**config.mk**
```make
export PLATFORM = asap7
export DESIGN_NAME = mem_port_arbiter
export DESIGN_NICKNAME = d
export VERILOG_FILES = /design/src/rtl/mem_port_arbiter.sv
export SDC_FILE = /design/constraint.sdc
export NUM_CORES = 1
export LEC_CHECK = 0
export ABC_AREA = 0
export BUFFER_PORTS_ARGS = -buffer_cell BUFx2_ASAP7_75t_R
export CAP_MARGIN = 20
export CORE_UTILIZATION = 51
export CORNER = TC
export CTS_BUF_LIST = BUFx8_ASAP7_75t_R
export CTS_CLUSTER_DIAMETER = 40
export DETAILED_ROUTE_END_ITERATION = 7
export PLACE_DENSITY = 0.95
export SYNTH_ARGS = -nofsm -noshare
export SYNTH_HDL_FRONTEND = slang
export SYNTH_SLANG_ARGS = --single-unit
```
**constraint.sdc**
```tcl
# times in ps, capacitances in fF
create_clock -name clk -period 540 [get_ports clk]
set_clock_uncertainty 20 [all_clocks]
set_input_delay 54 -clock clk [delete_from_list [all_inputs] [get_ports clk]]
set_output_delay 54 -clock clk [all_outputs]
set_load 2 [all_outputs]
```
**src/rtl/mem_port_arbiter.sv**
```systemverilog
// Shares one single-port memory between instruction fetch and load/store traffic.
// One transaction in flight at a time; data wins by default, a wait counter bounds fetch starvation.
module mem_port_arbiter #(
    parameter int unsigned MAX_WAIT = 4
) (
    input  logic        clk,
    input  logic        reset,
    input  logic        if_req,
    input  logic [31:0] if_addr,
    output logic        if_gnt,
    output logic        if_rvalid,
    output logic [31:0] if_rdata,
    input  logic        d_req,
    input  logic        d_we,
    input  logic [31:0] d_addr,
    input  logic [31:0] d_wdata,
    input  logic [3:0]  d_be,
    output logic        d_gnt,
    output logic        d_rvalid,
    output logic [31:0] d_rdata,
    output logic        mem_req,
    output logic        mem_we,
    output logic [31:0] mem_addr,
    output logic [31:0] mem_wdata,
    output logic [3:0]  mem_be,
    input  logic        mem_ready,
    input  logic        mem_rvalid,
    input  logic [31:0] mem_rdata,
    output logic        busy,
    output logic        proto_err
);

    typedef enum logic [1:0] {ST_IDLE, ST_ISSUE, ST_WAIT} state_e;
    typedef enum logic {OWN_IF, OWN_D} owner_e;

    localparam logic [3:0] MaxWait = 4'(MAX_WAIT);

    state_e      state_q, state_d;
    owner_e      owner_q, owner_d;
    logic [3:0]  wait_cnt_q, wait_cnt_d;
    logic        mem_we_q, mem_we_d;
    logic [31:0] mem_addr_q, mem_addr_d;
    logic [31:0] mem_wdata_q, mem_wdata_d;
    logic [3:0]  mem_be_q, mem_be_d;
    logic        proto_err_q, proto_err_d;
    logic        fetch_wins;

    assign fetch_wins = if_req & (~d_req | (wait_cnt_q == MaxWait));

    // NOTE: every output of this block gets a default first, so no path leaves a latch behind.
    always_comb begin
        state_d     = state_q;
        owner_d     = owner_q;
        mem_we_d    = mem_we_q;
        mem_addr_d  = mem_addr_q;
        mem_wdata_d = mem_wdata_q;
        mem_be_d    = mem_be_q;
        if_gnt      = 1'b0;
        d_gnt       = 1'b0;
        if_rvalid   = 1'b0;
        d_rvalid    = 1'b0;
        // A response is only legal once the command has been accepted.
        proto_err_d = proto_err_q | (mem_rvalid & (state_q != ST_WAIT));

        unique case (state_q)
            ST_IDLE: begin
                if (if_req | d_req) begin
                    state_d = ST_ISSUE;
                    if (fetch_wins) begin
                        if_gnt      = 1'b1;
                        owner_d     = OWN_IF;
                        mem_we_d    = 1'b0;
                        mem_addr_d  = if_addr;
                        mem_wdata_d = '0;
                        mem_be_d    = 4'hF;
                    end else begin
                        d_gnt       = 1'b1;
                        owner_d     = OWN_D;
                        mem_we_d    = d_we;
                        mem_addr_d  = d_addr;
                        mem_wdata_d = d_wdata;
                        mem_be_d    = d_be;
                    end
                end
            end
            ST_ISSUE: begin
                if (mem_ready) state_d = ST_WAIT;
            end
            ST_WAIT: begin
                if (mem_rvalid) begin
                    state_d   = ST_IDLE;
                    if_rvalid = (owner_q == OWN_IF);
                    d_rvalid  = (owner_q == OWN_D);
                end
            end
            default: state_d = ST_IDLE;
        endcase

        // Counts every denied fetch cycle, including while another transaction is in flight.
        wait_cnt_d = wait_cnt_q;
        if (if_gnt) begin
            wait_cnt_d = '0;
        end else if (if_req && (wait_cnt_q < MaxWait)) begin
            wait_cnt_d = wait_cnt_q + 4'd1;
        end
    end

    // NOTE: sequential state uses non-blocking assignments so all registers update together.
    always_ff @(posedge clk or posedge reset) begin
        if (reset) begin
            state_q     <= ST_IDLE;
            owner_q     <= OWN_IF;
            wait_cnt_q  <= '0;
            mem_we_q    <= 1'b0;
            mem_addr_q  <= '0;
            mem_wdata_q <= '0;
            mem_be_q    <= '0;
            proto_err_q <= 1'b0;
        end else begin
            state_q     <= state_d;
            owner_q     <= owner_d;
            wait_cnt_q  <= wait_cnt_d;
            mem_we_q    <= mem_we_d;
            mem_addr_q  <= mem_addr_d;
            mem_wdata_q <= mem_wdata_d;
            mem_be_q    <= mem_be_d;
            proto_err_q <= proto_err_d;
        end
    end

    assign mem_req   = (state_q == ST_ISSUE);
    assign mem_we    = mem_we_q;
    assign mem_addr  = mem_addr_q;
    assign mem_wdata = mem_wdata_q;
    assign mem_be    = mem_be_q;
    assign if_rdata  = mem_rdata;
    assign d_rdata   = mem_rdata;
    assign busy      = (state_q != ST_IDLE);
    assign proto_err = proto_err_q;

endmodule
```
**asap7_excerpts/config.mk**
```make
# Excerpt of asap7/config.mk
# A value set with ?= is a default, which the design's own settings replace.
export DONT_USE_CELLS          = *x1p*_ASAP7* *xp*_ASAP7*
export DONT_USE_CELLS          += SDF* ICG*
export IO_PLACER_H             ?= M4
export IO_PLACER_V             ?= M5
export PLACE_DENSITY ?= 0.60
export MIN_ROUTING_LAYER       ?= M2
export MIN_CLK_ROUTING_LAYER   ?= M4
export MAX_ROUTING_LAYER       ?= M7
```
**asap7_excerpts/tech.lef**
```lef
# Excerpt of asap7/lef/asap7_tech_1x_201209.lef
LAYER M1
  TYPE ROUTING ;
  DIRECTION VERTICAL ;
  PITCH 0.036 ;
  WIDTH 0.018 ;
END M1
LAYER M2
  TYPE ROUTING ;
  DIRECTION HORIZONTAL ;
  WIDTH 0.018 ;
  PITCH 0.045 0.036 ;
END M2
LAYER M3
  TYPE ROUTING ;
  DIRECTION VERTICAL ;
  PITCH 0.036 ;
  WIDTH 0.018 ;
END M3
LAYER M4
  TYPE ROUTING ;
  DIRECTION HORIZONTAL ;
  PITCH 0.048 ;
  WIDTH 0.024 ;
END M4
LAYER M5
  TYPE ROUTING ;
  DIRECTION VERTICAL ;
  PITCH 0.048 ;
  WIDTH 0.024 ;
END M5
LAYER M6
  TYPE ROUTING ;
  DIRECTION HORIZONTAL ;
  PITCH 0.064 ;
  WIDTH 0.032 ;
END M6
LAYER M7
  TYPE ROUTING ;
  DIRECTION VERTICAL ;
  PITCH 0.064 ;
  WIDTH 0.032 ;
  TYPE ROUTING ;
  DIRECTION VERTICAL ;
END M7
# Excerpt of asap7/lef/asap7sc7p5t_28_R_1x_220121a.lef
SITE asap7sc7p5t
  CLASS CORE ;
  SIZE 0.054 BY 0.270 ;
END asap7sc7p5t
```
**asap7_excerpts/setRC.tcl**
```tcl
# Excerpt of asap7/setRC.tcl
# kohm/um and fF/um, for estimates until the routed wires are extracted.
set_layer_rc -layer M2 -resistance 4.62311E-02 -capacitance 1.84542E-01
set_layer_rc -layer M3 -resistance 3.63251E-02 -capacitance 1.53955E-01
set_layer_rc -layer M4 -resistance 2.03083E-02 -capacitance 1.89434E-01
set_layer_rc -layer M5 -resistance 1.93005E-02 -capacitance 1.71593E-01
set_layer_rc -layer M6 -resistance 1.18619E-02 -capacitance 1.76146E-01
set_layer_rc -layer M7 -resistance 1.25311E-02 -capacitance 1.47030E-01
set_wire_rc -signal -resistance 3.23151E-02 -capacitance 1.73323E-01
set_wire_rc -clock -resistance 5.13971E-02 -capacitance 1.44549E-01
```
**asap7_excerpts/cells.lib**
```liberty
/* An excerpt, not the whole library; the values are those that the flow read. Cells: for some kinds
   of gate, the type with the most instances after synthesis (run 1). It also covers part of the
   worst setup path after synthesis (run 1). Delay tables are given for some arcs of that path.
   Units and nominal conditions, the same in each file, are given once. Everything else is left out.
   */
/* asap7/lib/NLDM/asap7sc7p5t_AO_RVT_TT_nldm_211120.lib.gz */
library (asap7sc7p5t_AO_RVT_TT_nldm_211120) {
  delay_model : table_lookup;
  capacitive_load_unit (1,ff);
  leakage_power_unit : "1pW";
  time_unit : "1ps";
  voltage_unit : "1V";
  nom_temperature : 25;
  nom_voltage : 0.7;
  operating_conditions (PVT_0P7V_25C) {
    process : 1;
    temperature : 25;
    voltage : 0.7;
  }
  lu_table_template (delay_template_7x7_x1) {
    variable_1 : input_net_transition;
    variable_2 : total_output_net_capacitance;
  }
  cell (AO221x1_ASAP7_75t_R) {
    area : 0.1458;
    leakage_power () {
      value : 116.07;
    }
    pin (Y) {
      direction : output;
      function : "(A1 * A2) + (B1 * B2) + (C)";
      max_capacitance : 46.08;
    }
    pin (A1) {
      direction : input;
      capacitance : 0.47191;
    }
    pin (A2) {
      direction : input;
      capacitance : 0.437606;
    }
    pin (B1) {
      direction : input;
      capacitance : 0.517836;
    }
    pin (B2) {
      direction : input;
      capacitance : 0.484954;
    }
    pin (C) {
      direction : input;
      capacitance : 0.481658;
    }
  }
  cell (AO31x2_ASAP7_75t_R) {
    area : 0.23328;
    pin (Y) {
      direction : output;
      function : "(A1 * A2 * A3) + (B)";
      max_capacitance : 92.16;
      timing () {
        related_pin : "A3";
        timing_sense : positive_unate;
        timing_type : combinational;
        cell_fall (delay_template_7x7_x1) {
          index_1 ("5, 10, 20, 40, 80, 160, 320");
          index_2 ("1.44, 2.88, 5.76, 11.52, 23.04, 46.08, 92.16");
          values ( \
            "20.2473, 23.3334, 28.6238, 38.3239, 57.2002, 94.7008, 169.577", \
            "21.6734, 24.7576, 30.0473, 39.7607, 58.6316, 96.1347, 171.01", \
            "24.3187, 27.3941, 32.6787, 42.3936, 61.2712, 98.7782, 173.656", \
            "28.8561, 31.9973, 37.3423, 47.0429, 65.9608, 103.475, 178.353", \
            "35.2733, 38.5846, 44.0595, 53.9053, 72.8917, 110.447, 185.303", \
            "44.2564, 47.8032, 53.5582, 63.595, 82.6036, 120.214, 195.123", \
            "57.0893, 61.0722, 67.2739, 77.6365, 96.9363, 134.302, 209.236" \
          );
        }
      }
    }
    pin (A1) {
      direction : input;
      capacitance : 1.10756;
    }
    pin (A2) {
      direction : input;
      capacitance : 1.03094;
    }
    pin (A3) {
      direction : input;
      capacitance : 1.02065;
    }
    pin (B) {
      direction : input;
      capacitance : 0.911775;
    }
  }
}
/* asap7/lib/NLDM/asap7sc7p5t_INVBUF_RVT_TT_nldm_220122.lib.gz */
library (asap7sc7p5t_INVBUF_RVT_TT_nldm_211120) {
  cell (BUFx2_ASAP7_75t_R) {
    area : 0.0729;
    leakage_power () {
      value : 136.426;
    }
    pin (Y) {
      direction : output;
      function : "A";
      max_capacitance : 92.16;
    }
    pin (A) {
      direction : input;
      capacitance : 0.534279;
    }
  }
  cell (INVx1_ASAP7_75t_R) {
    area : 0.04374;
    leakage_power () {
      value : 51.1588;
    }
    pin (Y) {
      direction : output;
      function : "!A";
      max_capacitance : 46.08;
    }
    pin (A) {
      direction : input;
      capacitance : 0.619928;
    }
  }
}
/* asap7/lib/NLDM/asap7sc7p5t_SEQ_RVT_TT_nldm_220123.lib */
library (asap7sc7p5t_SEQ_RVT_TT_nldm_220123) {
  cell (DFFASRHQNx1_ASAP7_75t_R) {
    area : 0.37908;
    leakage_power () {
      value : 288.555;
    }
    pin (QN) {
      direction : output;
      function : "IQN";
      max_capacitance : 46.08;
    }
    pin (CLK) {
      direction : input;
      capacitance : 0.462899;
    }
    pin (D) {
      direction : input;
      capacitance : 0.561679;
    }
    pin (RESETN) {
      direction : input;
      capacitance : 0.73979;
    }
    pin (SETN) {
      direction : input;
      capacitance : 1.07945;
    }
    ff (IQN,IQNN) {
      clear : "!SETN";
      clocked_on : "CLK";
      next_state : "!D";
      preset : "!RESETN";
    }
  }
}
/* asap7/lib/NLDM/asap7sc7p5t_SIMPLE_RVT_TT_nldm_211120.lib.gz */
library (asap7sc7p5t_SIMPLE_RVT_TT_nldm_211120) {
  lu_table_template (delay_template_7x7_x1) {
    variable_1 : input_net_transition;
    variable_2 : total_output_net_capacitance;
  }
  cell (AND2x2_ASAP7_75t_R) {
    area : 0.08748;
    pin (Y) {
      direction : output;
      function : "(A * B)";
      max_capacitance : 92.16;
      timing () {
        related_pin : "A";
        timing_sense : positive_unate;
        timing_type : combinational;
        cell_fall (delay_template_7x7_x1) {
          index_1 ("5, 10, 20, 40, 80, 160, 320");
          index_2 ("1.44, 2.88, 5.76, 11.52, 23.04, 46.08, 92.16");
          values ( \
            "19.9919, 23.1239, 28.4419, 38.1415, 57.0317, 94.551, 169.473", \
            "21.725, 24.9537, 30.1952, 40.002, 58.8645, 96.4032, 171.287", \
            "25.4196, 28.5315, 33.8085, 43.554, 62.4467, 99.9708, 174.893", \
            "32.0602, 35.2617, 40.5906, 50.3558, 69.2527, 106.786, 181.715", \
            "42.0096, 45.4473, 51.0381, 60.9304, 79.8153, 117.313, 192.227", \
            "56.0245, 59.8294, 65.762, 75.786, 94.7709, 132.358, 207.182", \
            "75.3548, 79.7091, 86.2756, 96.7841, 115.751, 153.2, 228.1" \
          );
        }
      }
    }
    pin (A) {
      direction : input;
      capacitance : 0.483326;
    }
    pin (B) {
      direction : input;
      capacitance : 0.526322;
    }
  }
  cell (AND3x1_ASAP7_75t_R) {
    area : 0.08748;
    leakage_power () {
      value : 100.76;
    }
    pin (Y) {
      direction : output;
      function : "(A * B * C)";
      max_capacitance : 46.08;
    }
    pin (A) {
      direction : input;
      capacitance : 0.589755;
    }
    pin (B) {
      direction : input;
      capacitance : 0.553015;
    }
    pin (C) {
      direction : input;
      capacitance : 0.55229;
    }
  }
  cell (NAND2x1_ASAP7_75t_R) {
    area : 0.08748;
    pin (Y) {
      direction : output;
      function : "(!A) + (!B)";
      max_capacitance : 46.08;
      timing () {
        related_pin : "B";
        timing_sense : negative_unate;
        timing_type : combinational;
        cell_rise (delay_template_7x7_x1) {
          index_1 ("5, 10, 20, 40, 80, 160, 320");
          index_2 ("0.72, 1.44, 2.88, 5.76, 11.52, 23.04, 46.08");
          values ( \
            "8.419, 11.4826, 17.3441, 28.825, 51.5979, 97.0323, 187.847", \
            "10.162, 13.1686, 19.0423, 30.5922, 53.3917, 98.8044, 189.635", \
            "13.3084, 16.7799, 22.6515, 34.1504, 57.0868, 102.469, 193.251", \
            "17.7759, 22.5123, 29.8862, 41.8162, 64.6018, 110.272, 200.694", \
            "24.1527, 30.6965, 40.686, 55.8825, 79.3889, 124.63, 215.237", \
            "33.4962, 42.2914, 56.0224, 77.1194, 108.249, 155.287, 246.146", \
            "47.5216, 58.9688, 78.0247, 106.629, 149.89, 212.137, 307.112" \
          );
        }
      }
    }
    pin (A) {
      direction : input;
      capacitance : 0.990183;
    }
    pin (B) {
      direction : input;
      capacitance : 0.990331;
    }
  }
}
```
# Cells and area after synthesis (run 1), for the excerpt's cell types
[synth_cell_usage]
columns = ["cell", "n", "area_um2"]
rows = [
  ["BUFx2", 86, 6.269],
  ["INVx1", 79, 3.455],
  ["DFFASRHQNx1", 77, 29.189],
  ["AND3x1", 37, 3.237],
  ["AND2x2", 36, 3.149],
  ["AO221x1", 32, 4.666],
  ["NAND2x1", 2, 0.175],
  ["AO31x2", 1, 0.233],
  ["other types (19)", 105, 12.772],
  ["total", 455, 63.146],
]

# Cell delays on the worst setup path before layout (run 1)
# Ideal clock, no wire load.
[synth_path_start]
path_kind = "reg-to-output"
launch_clock_arrival_ps = 0.0
[synth_path_arcs]
columns = ["cell", "arc", "edges", "in_slew_ps", "load_cap_fF", "cell_delay_ps"]
rows = [
  ["DFFASRHQNx1", "CLK->QN", "rise->fall", 0.0, 3.02, 66.1],
  ["AND2x2", "A->Y", "fall->fall", 39.0, 1.02, 30.8],
  ["AO31x2", "A3->Y", "fall->fall", 9.5, 4.17, 27.0],
  ["NAND2x1", "B->Y", "fall->rise", 18.2, 1.70, 17.2],
  ["BUFx2", "A->Y", "rise->rise", 22.1, 7.17, 34.9],
  ["AND2x2", "B->Y", "rise->rise", 35.1, 2.00, 29.3],
]
[synth_capture]
arrival_ps = 205.4
t_required_ps = 466.0
path_slack_ps = 260.6

==> results of run 1 <==
## power groups by stage
stage / Clock [mW] / Sequential, mW / Combinational, mW
floorplan: 0 / 0.305 / 0.360
global placement: 0 / 0.307 / 0.445
detailed placement: 0 / 0.309 / 0.455
CTS: 0.130 / 0.305 / 0.455
global route: 0.137 / 0.309 / 0.478
finish: 0.129 / 0.305 / 0.455
## kinds of logic (layout without fill, tap and decap cells)
family                    count (synthesis)  after routing  share of synthesized area
DFF                                      77             77                      0.462
buffers and inverters                   181            282                      0.178
and+or+nand+nor                          84             84                      0.118
AOI/OAI and AO/OA                       111            111                      0.238
xor gates and xnor gates                  1              1                    0.00254
other                                     1             77                   0.000693
## layout by cell type (no fill, tap or decap)
cell,netlist,layout
INVx1,79,78
AO22x1,10,10
OA22x2,1,1
INVx2,1,3
NOR3x1,1,1
BUFx6f,3,1
AND3x1,37,37
OA211x2,32,32
BUFx8,0,11
AO21x1,2,1
AO221x1,32,32
TIEHIx1,1,77
AOI21x1,2,2
NOR2x1,7,7
OA21x2,1,1
AND2x4,1,1
DFFASRHQNx1,77,77
AND2x2,36,36
XNOR2x2,1,1
AO22x2,24,24
NAND2x1,2,2
AOI22x1,4,4
INVx3,1,4
AO31x2,1,1
BUFx2,86,182
OA31x2,1,1
AO21x2,0,1
OAI21x1,1,1
BUFx3,11,3
## critical path: stages (launching register included)
cell and delay (ps):
DFFASRHQNx1 67, AND2x4 42, OA21x2 73, BUFx3 61
AND2x2 29, BUFx2 20
## path summary, 6_finish.rpt
path	startpoint	end	slack [ps]	cells after the start
setup / recovery	state_q[1]	d_gnt	97	5
hold / removal	d_be[0]	mem_be[0]	5	3
setup reg to reg	state_q[1]	mem_be[1]	163	5
hold reg to reg	proto_err	proto_err	35	1
max in group asynchronous	reset	mem_addr[8]	333	3
min in group asynchronous	reset	mem_wdata[0]	33	2
## area by class of cell
class                           count  area [um^2]  share of cell area
Sequential cell                    77         29.2               0.379
Clock inverter                      4        0.277             0.00360
Clock buffer                       11         1.92              0.0250
Inverter                           81         3.60              0.0467
Timing Repair Buffer              186         13.7               0.178
Tie cell                           77         3.37              0.0437
Multi-Input combinational cell    196         22.7               0.294
Tap cell                           80         2.33              0.0303
## stage by stage
stage           util  power, mW  hold slack, ps
2_1_floorplan      -      0.665            33.5
3_3_place_gp   0.626      0.752            35.1
3_5_place_dp   0.626      0.763            35.8
4_1_cts        0.644      0.891            3.80
5_1_grt        0.644      0.924            3.13
6_report       0.644      0.889            5.23
## routing by layer
| layer | up-vias | global-route usage | part of all wire |
|---|---|---|---|
| M6 | 0 | 0.00358 | 0.0021 |
| M2 | 2459 | 0.235 | 0.33 |
| M5 | 27 | 0.0503 | 0.068 |
| M4 | 151 | 0.0445 | 0.16 |
| M7 | - | 0 | 0 |
| M1 | 1740 | - | - |
| M3 | 491 | 0.178 | 0.43 |
## state kept, by name (all words and copies together) (netlist names)
register	flops
mem_addr	32
mem_wdata	32
mem_be	4
wait_cnt_q	4
state_q	2
mem_we	1
owner_q	1
proto_err	1
==> flow_summary.json, run 1 <==
{
  "status": "complete, no violations",
  "avgViaCountPerCell": 6.84,
  "fmaxAchievable_ghz": 2.26,
  "nFillCells": 577,
  "ys_seq_area_frac": 0.462,
  "cellLeakagePower_nw": 50.2,
  "drive_above_1_share": 0.479,
  "ctsHoldBuffers": 0,
  "min-delay-path-class": "in2reg",
  "final_cells": 712,
  "slew_headroom": 0.136,
  "h-tree-depth": 3,
  "placed_cells": 697,
  "required_ps": 466,
  "p_int_mw": 0.562,
  "swShare": 0.367,
  "nets": 767,
  "root_buffer": "BUFx8",
  "power_frac_seq": 0.343,
  "gp_congestion": 0.553,
  "rsz0062_at_grt": "no",
  "ios": 279,
  "initial_core_util": 0.528,
  "fp.dieW_um": 13.1,
  "wl_mm": 1.45,
  "arrival_ps": 369,
  "cts_tree": "done",
  "route.detailed.drc": 0,
  "drt_iter0_drc": 147,
  "final.setup.tns_ps": 0,
  "die_h_um": 13.1,
  "synth_flop_cell": "DFFASRHQNx1",
  "p_switching_mw": 0.326,
  "slew_viol_final": 0,
  "placed_cell_area_um2": 74.8,
  "cap_violations": 0,
  "m3_length_um": 629,
  "power_frac_comb": 0.512,
  "fin_crit_sh": 0.820,
  "wl_m4_um": 234,
  "row_count": 40,
  "clkPwrFrac": 0.145,
  "setup.worst_path.start_class": "flop",
  "grt_util_all_layers": 0.102,
  "setup_violations": 0,
  "synth_most_common_cell": "BUFx2",
  "n_antenna_cell": 0,
  "grt_pass1_vias": 4629,
  "post-place-ws_ps": 162,
  "setup_slack_ps": 97.1,
  "path_clk_slew_ps": 16,
  "wl_per_cell_um": 2.03,
  "netlist_top_cells_area": "DFFASRHQNx1, BUFx2, AO221x1",
  "clk_latency_ps": 53,
  "worst_pin_slew_ps": 277,
  "netlist_instances": 455,
  "coreArea_um2": 120,
  "synth.distinct_cells": 27,
  "stdcell_area_um2": 77.0,
  "post-cts-setup-buffers": 0,
  "drt-m2-wl_um": 479,
  "synth_top_area_cell": "DFFASRHQNx1",
  "syn_area_um2": 63.1,
  "crit_fanout": 37,
  "drt_pass1_iterations": 4,
  "syn2layout_area_growth_pct": 22.0,
  "p_per_area_nw_per_um2": 11500,
  "numCtsBuffers": 9,
  "grt_pass1_wl_mm": 2.32,
  "grt-ovfl-total": 0,
  "synth_commonest_cells": "BUFx2, INVx1, DFFASRHQNx1",
  "ys_async_sr_fraction": 1.00,
  "crit_type": "reg2out",
  "peakVddDrop_mv": 6.85,
  "clkSinkCount": 77,
  "clockBufferDepth": 2,
  "antenna_left": 0,
  "cts.repair.resized": 0,
  "yosysTopAreaCellShare": 0.462,
  "grt_max_degree": 76,
  "numPortBuffers": 182,
  "synth-seq-cells": 77,
  "vias": 4868,
  "hold_viol": 0,
  "die-area_um2": 172,
  "synth_area_per_cell_um2": 0.139,
  "dp_hpwl_mm": 1.11,
  "end_kind": "output port",
  "yosys_warnings": 1,
  "fin_crit_ps": 443
}
Note: power is estimated with default switching activity, not from simulation.
==> inputs of run 2 (changes only) <==
Settings changed: CORE_UTILIZATION 51 to 47.
Clock period 540 ps to 440 ps, I/O delays scaled along.
==> flow_summary.json, run 2 (synthesized netlist as in run 1, its figures left out) <==
{
  "nFillCells": 622,
  "wl_mm": 1.48,
  "numPortBuffers": 182,
  "placed_cells": 705,
  "crit_fanout": 34,
  "fp.dieW_um": 13.6,
  "h-tree-depth": 3,
  "initial_core_util": 0.482,
  "end_kind": "output port",
  "path_clk_slew_ps": 16,
  "peakVddDrop_mv": 4.32,
  "nets": 777,
  "die_h_um": 13.6,
  "route.detailed.drc": 0,
  "setup_violations": 0,
  "mostFrequentLayoutCells": "BUFx2, INVx1, DFFASRHQNx1, TIEHIx1, AND3x1",
  "swShare": 0.371,
  "root_buffer": "BUFx8",
  "grt_use_m4": 0.0477,
  "grt_pass1_wl_mm": 2.27,
  "numCtsBuffers": 9,
  "cap_violations": 0,
  "setup.worst_path.start_class": "flop",
  "worst-path-buf-inv": 1,
  "critPathSlowestCell": "DFFASRHQNx1",
  "clk_latency_ps": 52,
  "post-cts-setup-buffers": 0,
  "drt_iter0_drc": 159,
  "max_stage_delay_ps": 71,
  "cts_tree": "done",
  "busiest_layer": "M2",
  "rsz0062_at_grt": "no",
  "p_total_mw": 1.09,
  "clkPwrFrac": 0.139,
  "p_per_area_nw_per_um2": 14000,
  "grt_pass1_vias": 4583,
  "worst_pin_slew_ps": 221,
  "crit_family": "simple AND/OR/NAND/NOR gates",
  "die-area_um2": 185,
  "n_antenna_cell": 0,
  "fin_crit_ps": 375,
  "drt_pass1_iterations": 4,
  "final_common_cell": "BUFx2",
  "p_int_mw": 0.687,
  "arrival_ps": 311,
  "required_ps": 376,
  "power_frac_comb": 0.518,
  "wl_per_cell_um": 2.04,
  "gp_congestion": 0.578,
  "status": "complete, no violations",
  "avgViaCountPerCell": 6.84,
  "p_switching_mw": 0.405,
  "dp_hpwl_mm": 1.13,
  "clkSinkCount": 77,
  "grt_max_degree": 49,
  "vias": 4965,
  "crit_type": "reg2out",
  "min-delay-path-class": "in2reg",
  "grt-ovfl-total": 0,
  "power_frac_seq": 0.343,
  "syn2layout_area_growth_pct": 23.3,
  "ios": 279,
  "grt_use_m2": 0.214,
  "slew_viol_final": 0,
  "clockBufferDepth": 2,
  "hold_viol": 0,
  "m3_usage": 0.180,
  "final.setup.tns_ps": 0,
  "cellLeakagePower_nw": 50.8,
  "antenna_left": 0,
  "path_cells": "AND2x2 > AO31x2 > AND3x1 > BUFx2",
  "final_cells": 726,
  "row_count": 42,
  "drive_above_1_share": 0.486,
  "fin_crit_sh": 0.853,
  "coreArea_um2": 131,
  "grt_util_all_layers": 0.0971,
  "slew_headroom": 0.308,
  "fmaxAchievable_ghz": 2.66
}
-- run 2: per-layer routing --
metal,vias to the layer above,routed length (um)
M4,154,267
M6,0,4
M3,518,654
M2,2506,463
M5,27,92
M1,1760,-
M7,-,0
-- run 2: layout make-up --
cell class	count	area, um^2	share of cell area
sequential	77	29.2	0.375
tap	84	2.45	0.0315
timing repair buffer	196	14.5	0.186
multi-input combinational	196	22.7	0.291
tie	77	3.37	0.0433
inverter	81	3.60	0.0463
clock inverter	5	0.335	0.00431
clock buffer	10	1.75	0.0225
-- run 2: path summary, 6_finish.rpt --
| check | end | slack [ps] | cells past startpoint | start |
|---|---|---|---|---|
| min | mem_addr[13] | 8 | 3 | if_addr[13] |
| min reg2reg | proto_err | 36 | 1 | proto_err |
| max reg2reg | mem_be[1] | 95 | 7 | state_q[1] |
| max in group asynchronous | mem_wdata[0] | 260 | 3 | reset |
| min in group asynchronous | mem_wdata[22] | 11 | 2 | reset |
| max | if_gnt | 65 | 4 | wait_cnt_q[3] |
-- run 2: tightest hold or removal path, delay by kind of cell --
kind | cells | cell delay [ps]
AOI/OAI and AO/OA | 1 | 22
buffers and inverters | 1 | 15
and+or+nand+nor | 1 | 14
-- run 2: through the flow --
step	setup WS [ps]	util	hold WS, ps	area, um^2
after CTS	60.9	0.594	7.10	77.8
after detailed placement	109	0.575	36.5	75.3
after global routing	49.5	0.594	5.02	77.8
final	64.7	0.594	8.23	77.8
after floorplan	171	-	29.9	66.5
after global placement	118	0.575	35.7	75.3
-- run 2: power by group through the flow --
stage | registers (mW) | logic [mW] | clock network [mW]
global placement | 0.377 | 0.554 | 0
global route | 0.378 | 0.594 | 0.160
finish | 0.374 | 0.566 | 0.151
floorplan | 0.374 | 0.442 | 0
CTS | 0.374 | 0.568 | 0.153
detailed placement | 0.379 | 0.566 | 0
-- run 2: repair_timing --
item,in CTS,in global routing
resized for setup,0,0
endpoints found under the hold margin,7,0
hold buffers,6,0
==> inputs of run 3 (changes only) <==
Settings changed: CORE_UTILIZATION 47 to 40, PLACE_DENSITY 0.95 to 0.85.
==> flow_summary.json, run 3 (synthesized netlist as in run 1, its figures left out) <==
{
  "path_clk_slew_ps": 15,
  "hold_viol": 0,
  "numCtsBuffers": 9,
  "root_buffer": "BUFx8",
  "grt_pass1_wl_mm": 2.24,
  "h-tree-depth": 3,
  "fin_crit_ps": 369,
  "peakVddDrop_mv": 2.84,
  "gp_congestion": 0.580,
  "min-delay-path-class": "in2async",
  "vias": 4903,
  "nets": 778,
  "worst_pin_slew_ps": 152,
  "cellLeakagePower_nw": 51.5,
  "fin_crit_sh": 0.839,
  "cts_tree": "done",
  "crit_type": "reg2out",
  "final_common_cell": "BUFx2",
  "ios": 279,
  "rsz0062_at_grt": "no",
  "grt_max_degree": 46,
  "p_per_area_nw_per_um2": 14100,
  "setup_slack_ps": 70.8,
  "grt-ovfl-total": 0,
  "slew_headroom": 0.524,
  "avgViaCountPerCell": 6.66,
  "grt_pass1_vias": 4492,
  "row_count": 46,
  "crit_fanout": 33,
  "initial_core_util": 0.406,
  "fp.dieW_um": 14.6,
  "clk_latency_ps": 53,
  "dp_hpwl_mm": 1.07,
  "die-area_um2": 212,
  "mostFrequentLayoutCells": "BUFx2, INVx1, DFFASRHQNx1, TIEHIx1, AND3x1",
  "final_util": 0.505,
  "multi_input_area_um2": 22.7,
  "antenna_left": 0,
  "end_kind": "output port",
  "final.setup.tns_ps": 0,
  "drt_pass1_iterations": 4,
  "drt_iter0_drc": 173,
  "clockBufferDepth": 2,
  "clkSinkCount": 77,
  "wl_mm": 1.47,
  "post-place-ws_ps": 118,
  "die_h_um": 14.6,
  "nFillCells": 784,
  "fin_hold_ws_ps": 2.68,
  "slew_viol_final": 0,
  "n_antenna_cell": 0,
  "coreArea_um2": 156,
  "fmaxAchievable_ghz": 2.71,
  "arrival_ps": 305,
  "grt_util_all_layers": 0.0835,
  "cap_violations": 0,
  "register_area_um2": 29.2,
  "setup_violations": 0,
  "status": "complete, no violations",
  "setup.worst_path.start_class": "flop",
  "route.detailed.drc": 0,
  "wl_per_cell_um": 2.00,
  "drive_above_1_share": 0.488,
  "required_ps": 376,
  "syn2layout_area_growth_pct": 24.4,
  "numPortBuffers": 182,
  "cts.repair.resized": 0
}
run 3: cell count changes in the layout (fill, tap and decap cells not counted), sizes merged:
cell / change
BUF: +3
INV: -1
run 3: worst paths after layout:
path | slack (ps) | start | to | cells past startpoint
max | 71 | wait_cnt_q[3] | if_gnt | 5
min | 3 | reset | mem_wdata[27] | 2
max reg2reg | 117 | state_q[1] | mem_be[1] | 6
min reg2reg | 35 | proto_err | proto_err | 1
max in group asynchronous | 286 | reset | mem_wdata[26] | 3
min in group clk | 6 | d_wdata[23] | mem_wdata[23] | 3
run 3: report_power, final:
part	switching [mW]	internal, mW
sequential	0.0343	0.339
clock	0.0737	0.0950
combinational	0.298	0.268
run 3: final cells by class:
class,count,area share
Clock buffer,12,0.0267
Sequential cell,77,0.372
Multi-Input combinational cell,196,0.289
Tie cell,77,0.0429
Clock inverter,4,0.00334
Inverter,81,0.0459
Tap cell,92,0.0342
Timing Repair Buffer,197,0.187
run 3: critical path, stage by stage (launching register included):
cell	delay [ps]
DFFASRHQNx1	70
AND2x2	27
AO31x2	23
BUFx3	42
AND3x1	55
BUFx2	32
run 3: metal layers:
metal | share of wire | global-route usage | routed length [um]
M7 | 0 | 0 | 0
M6 | 0.00068 | 0.00121 | 1
M5 | 0.072 | 0.0417 | 106
M4 | 0.15 | 0.0449 | 223
M3 | 0.43 | 0.148 | 632
M2 | 0.35 | 0.180 | 510
run 3: repair_timing:
item | in CTS | in global routing
hold buffers | 6 | 0
setup buffers | 0 | 0
endpoints found under the hold margin | 7 | 0
run 3: stage by stage:
| stage | total power [mW] | cell area, um^2 | instances |
|---|---|---|---|
| floorplan | 0.816 | 66.5 | 531 |
| global placement | 0.940 | 75.7 | 714 |
| detailed placement | 0.945 | 75.7 | 714 |
| CTS | 1.11 | 78.5 | 736 |
| global route | 1.15 | 78.5 | 736 |
| finish | 1.11 | 78.5 | 736 |
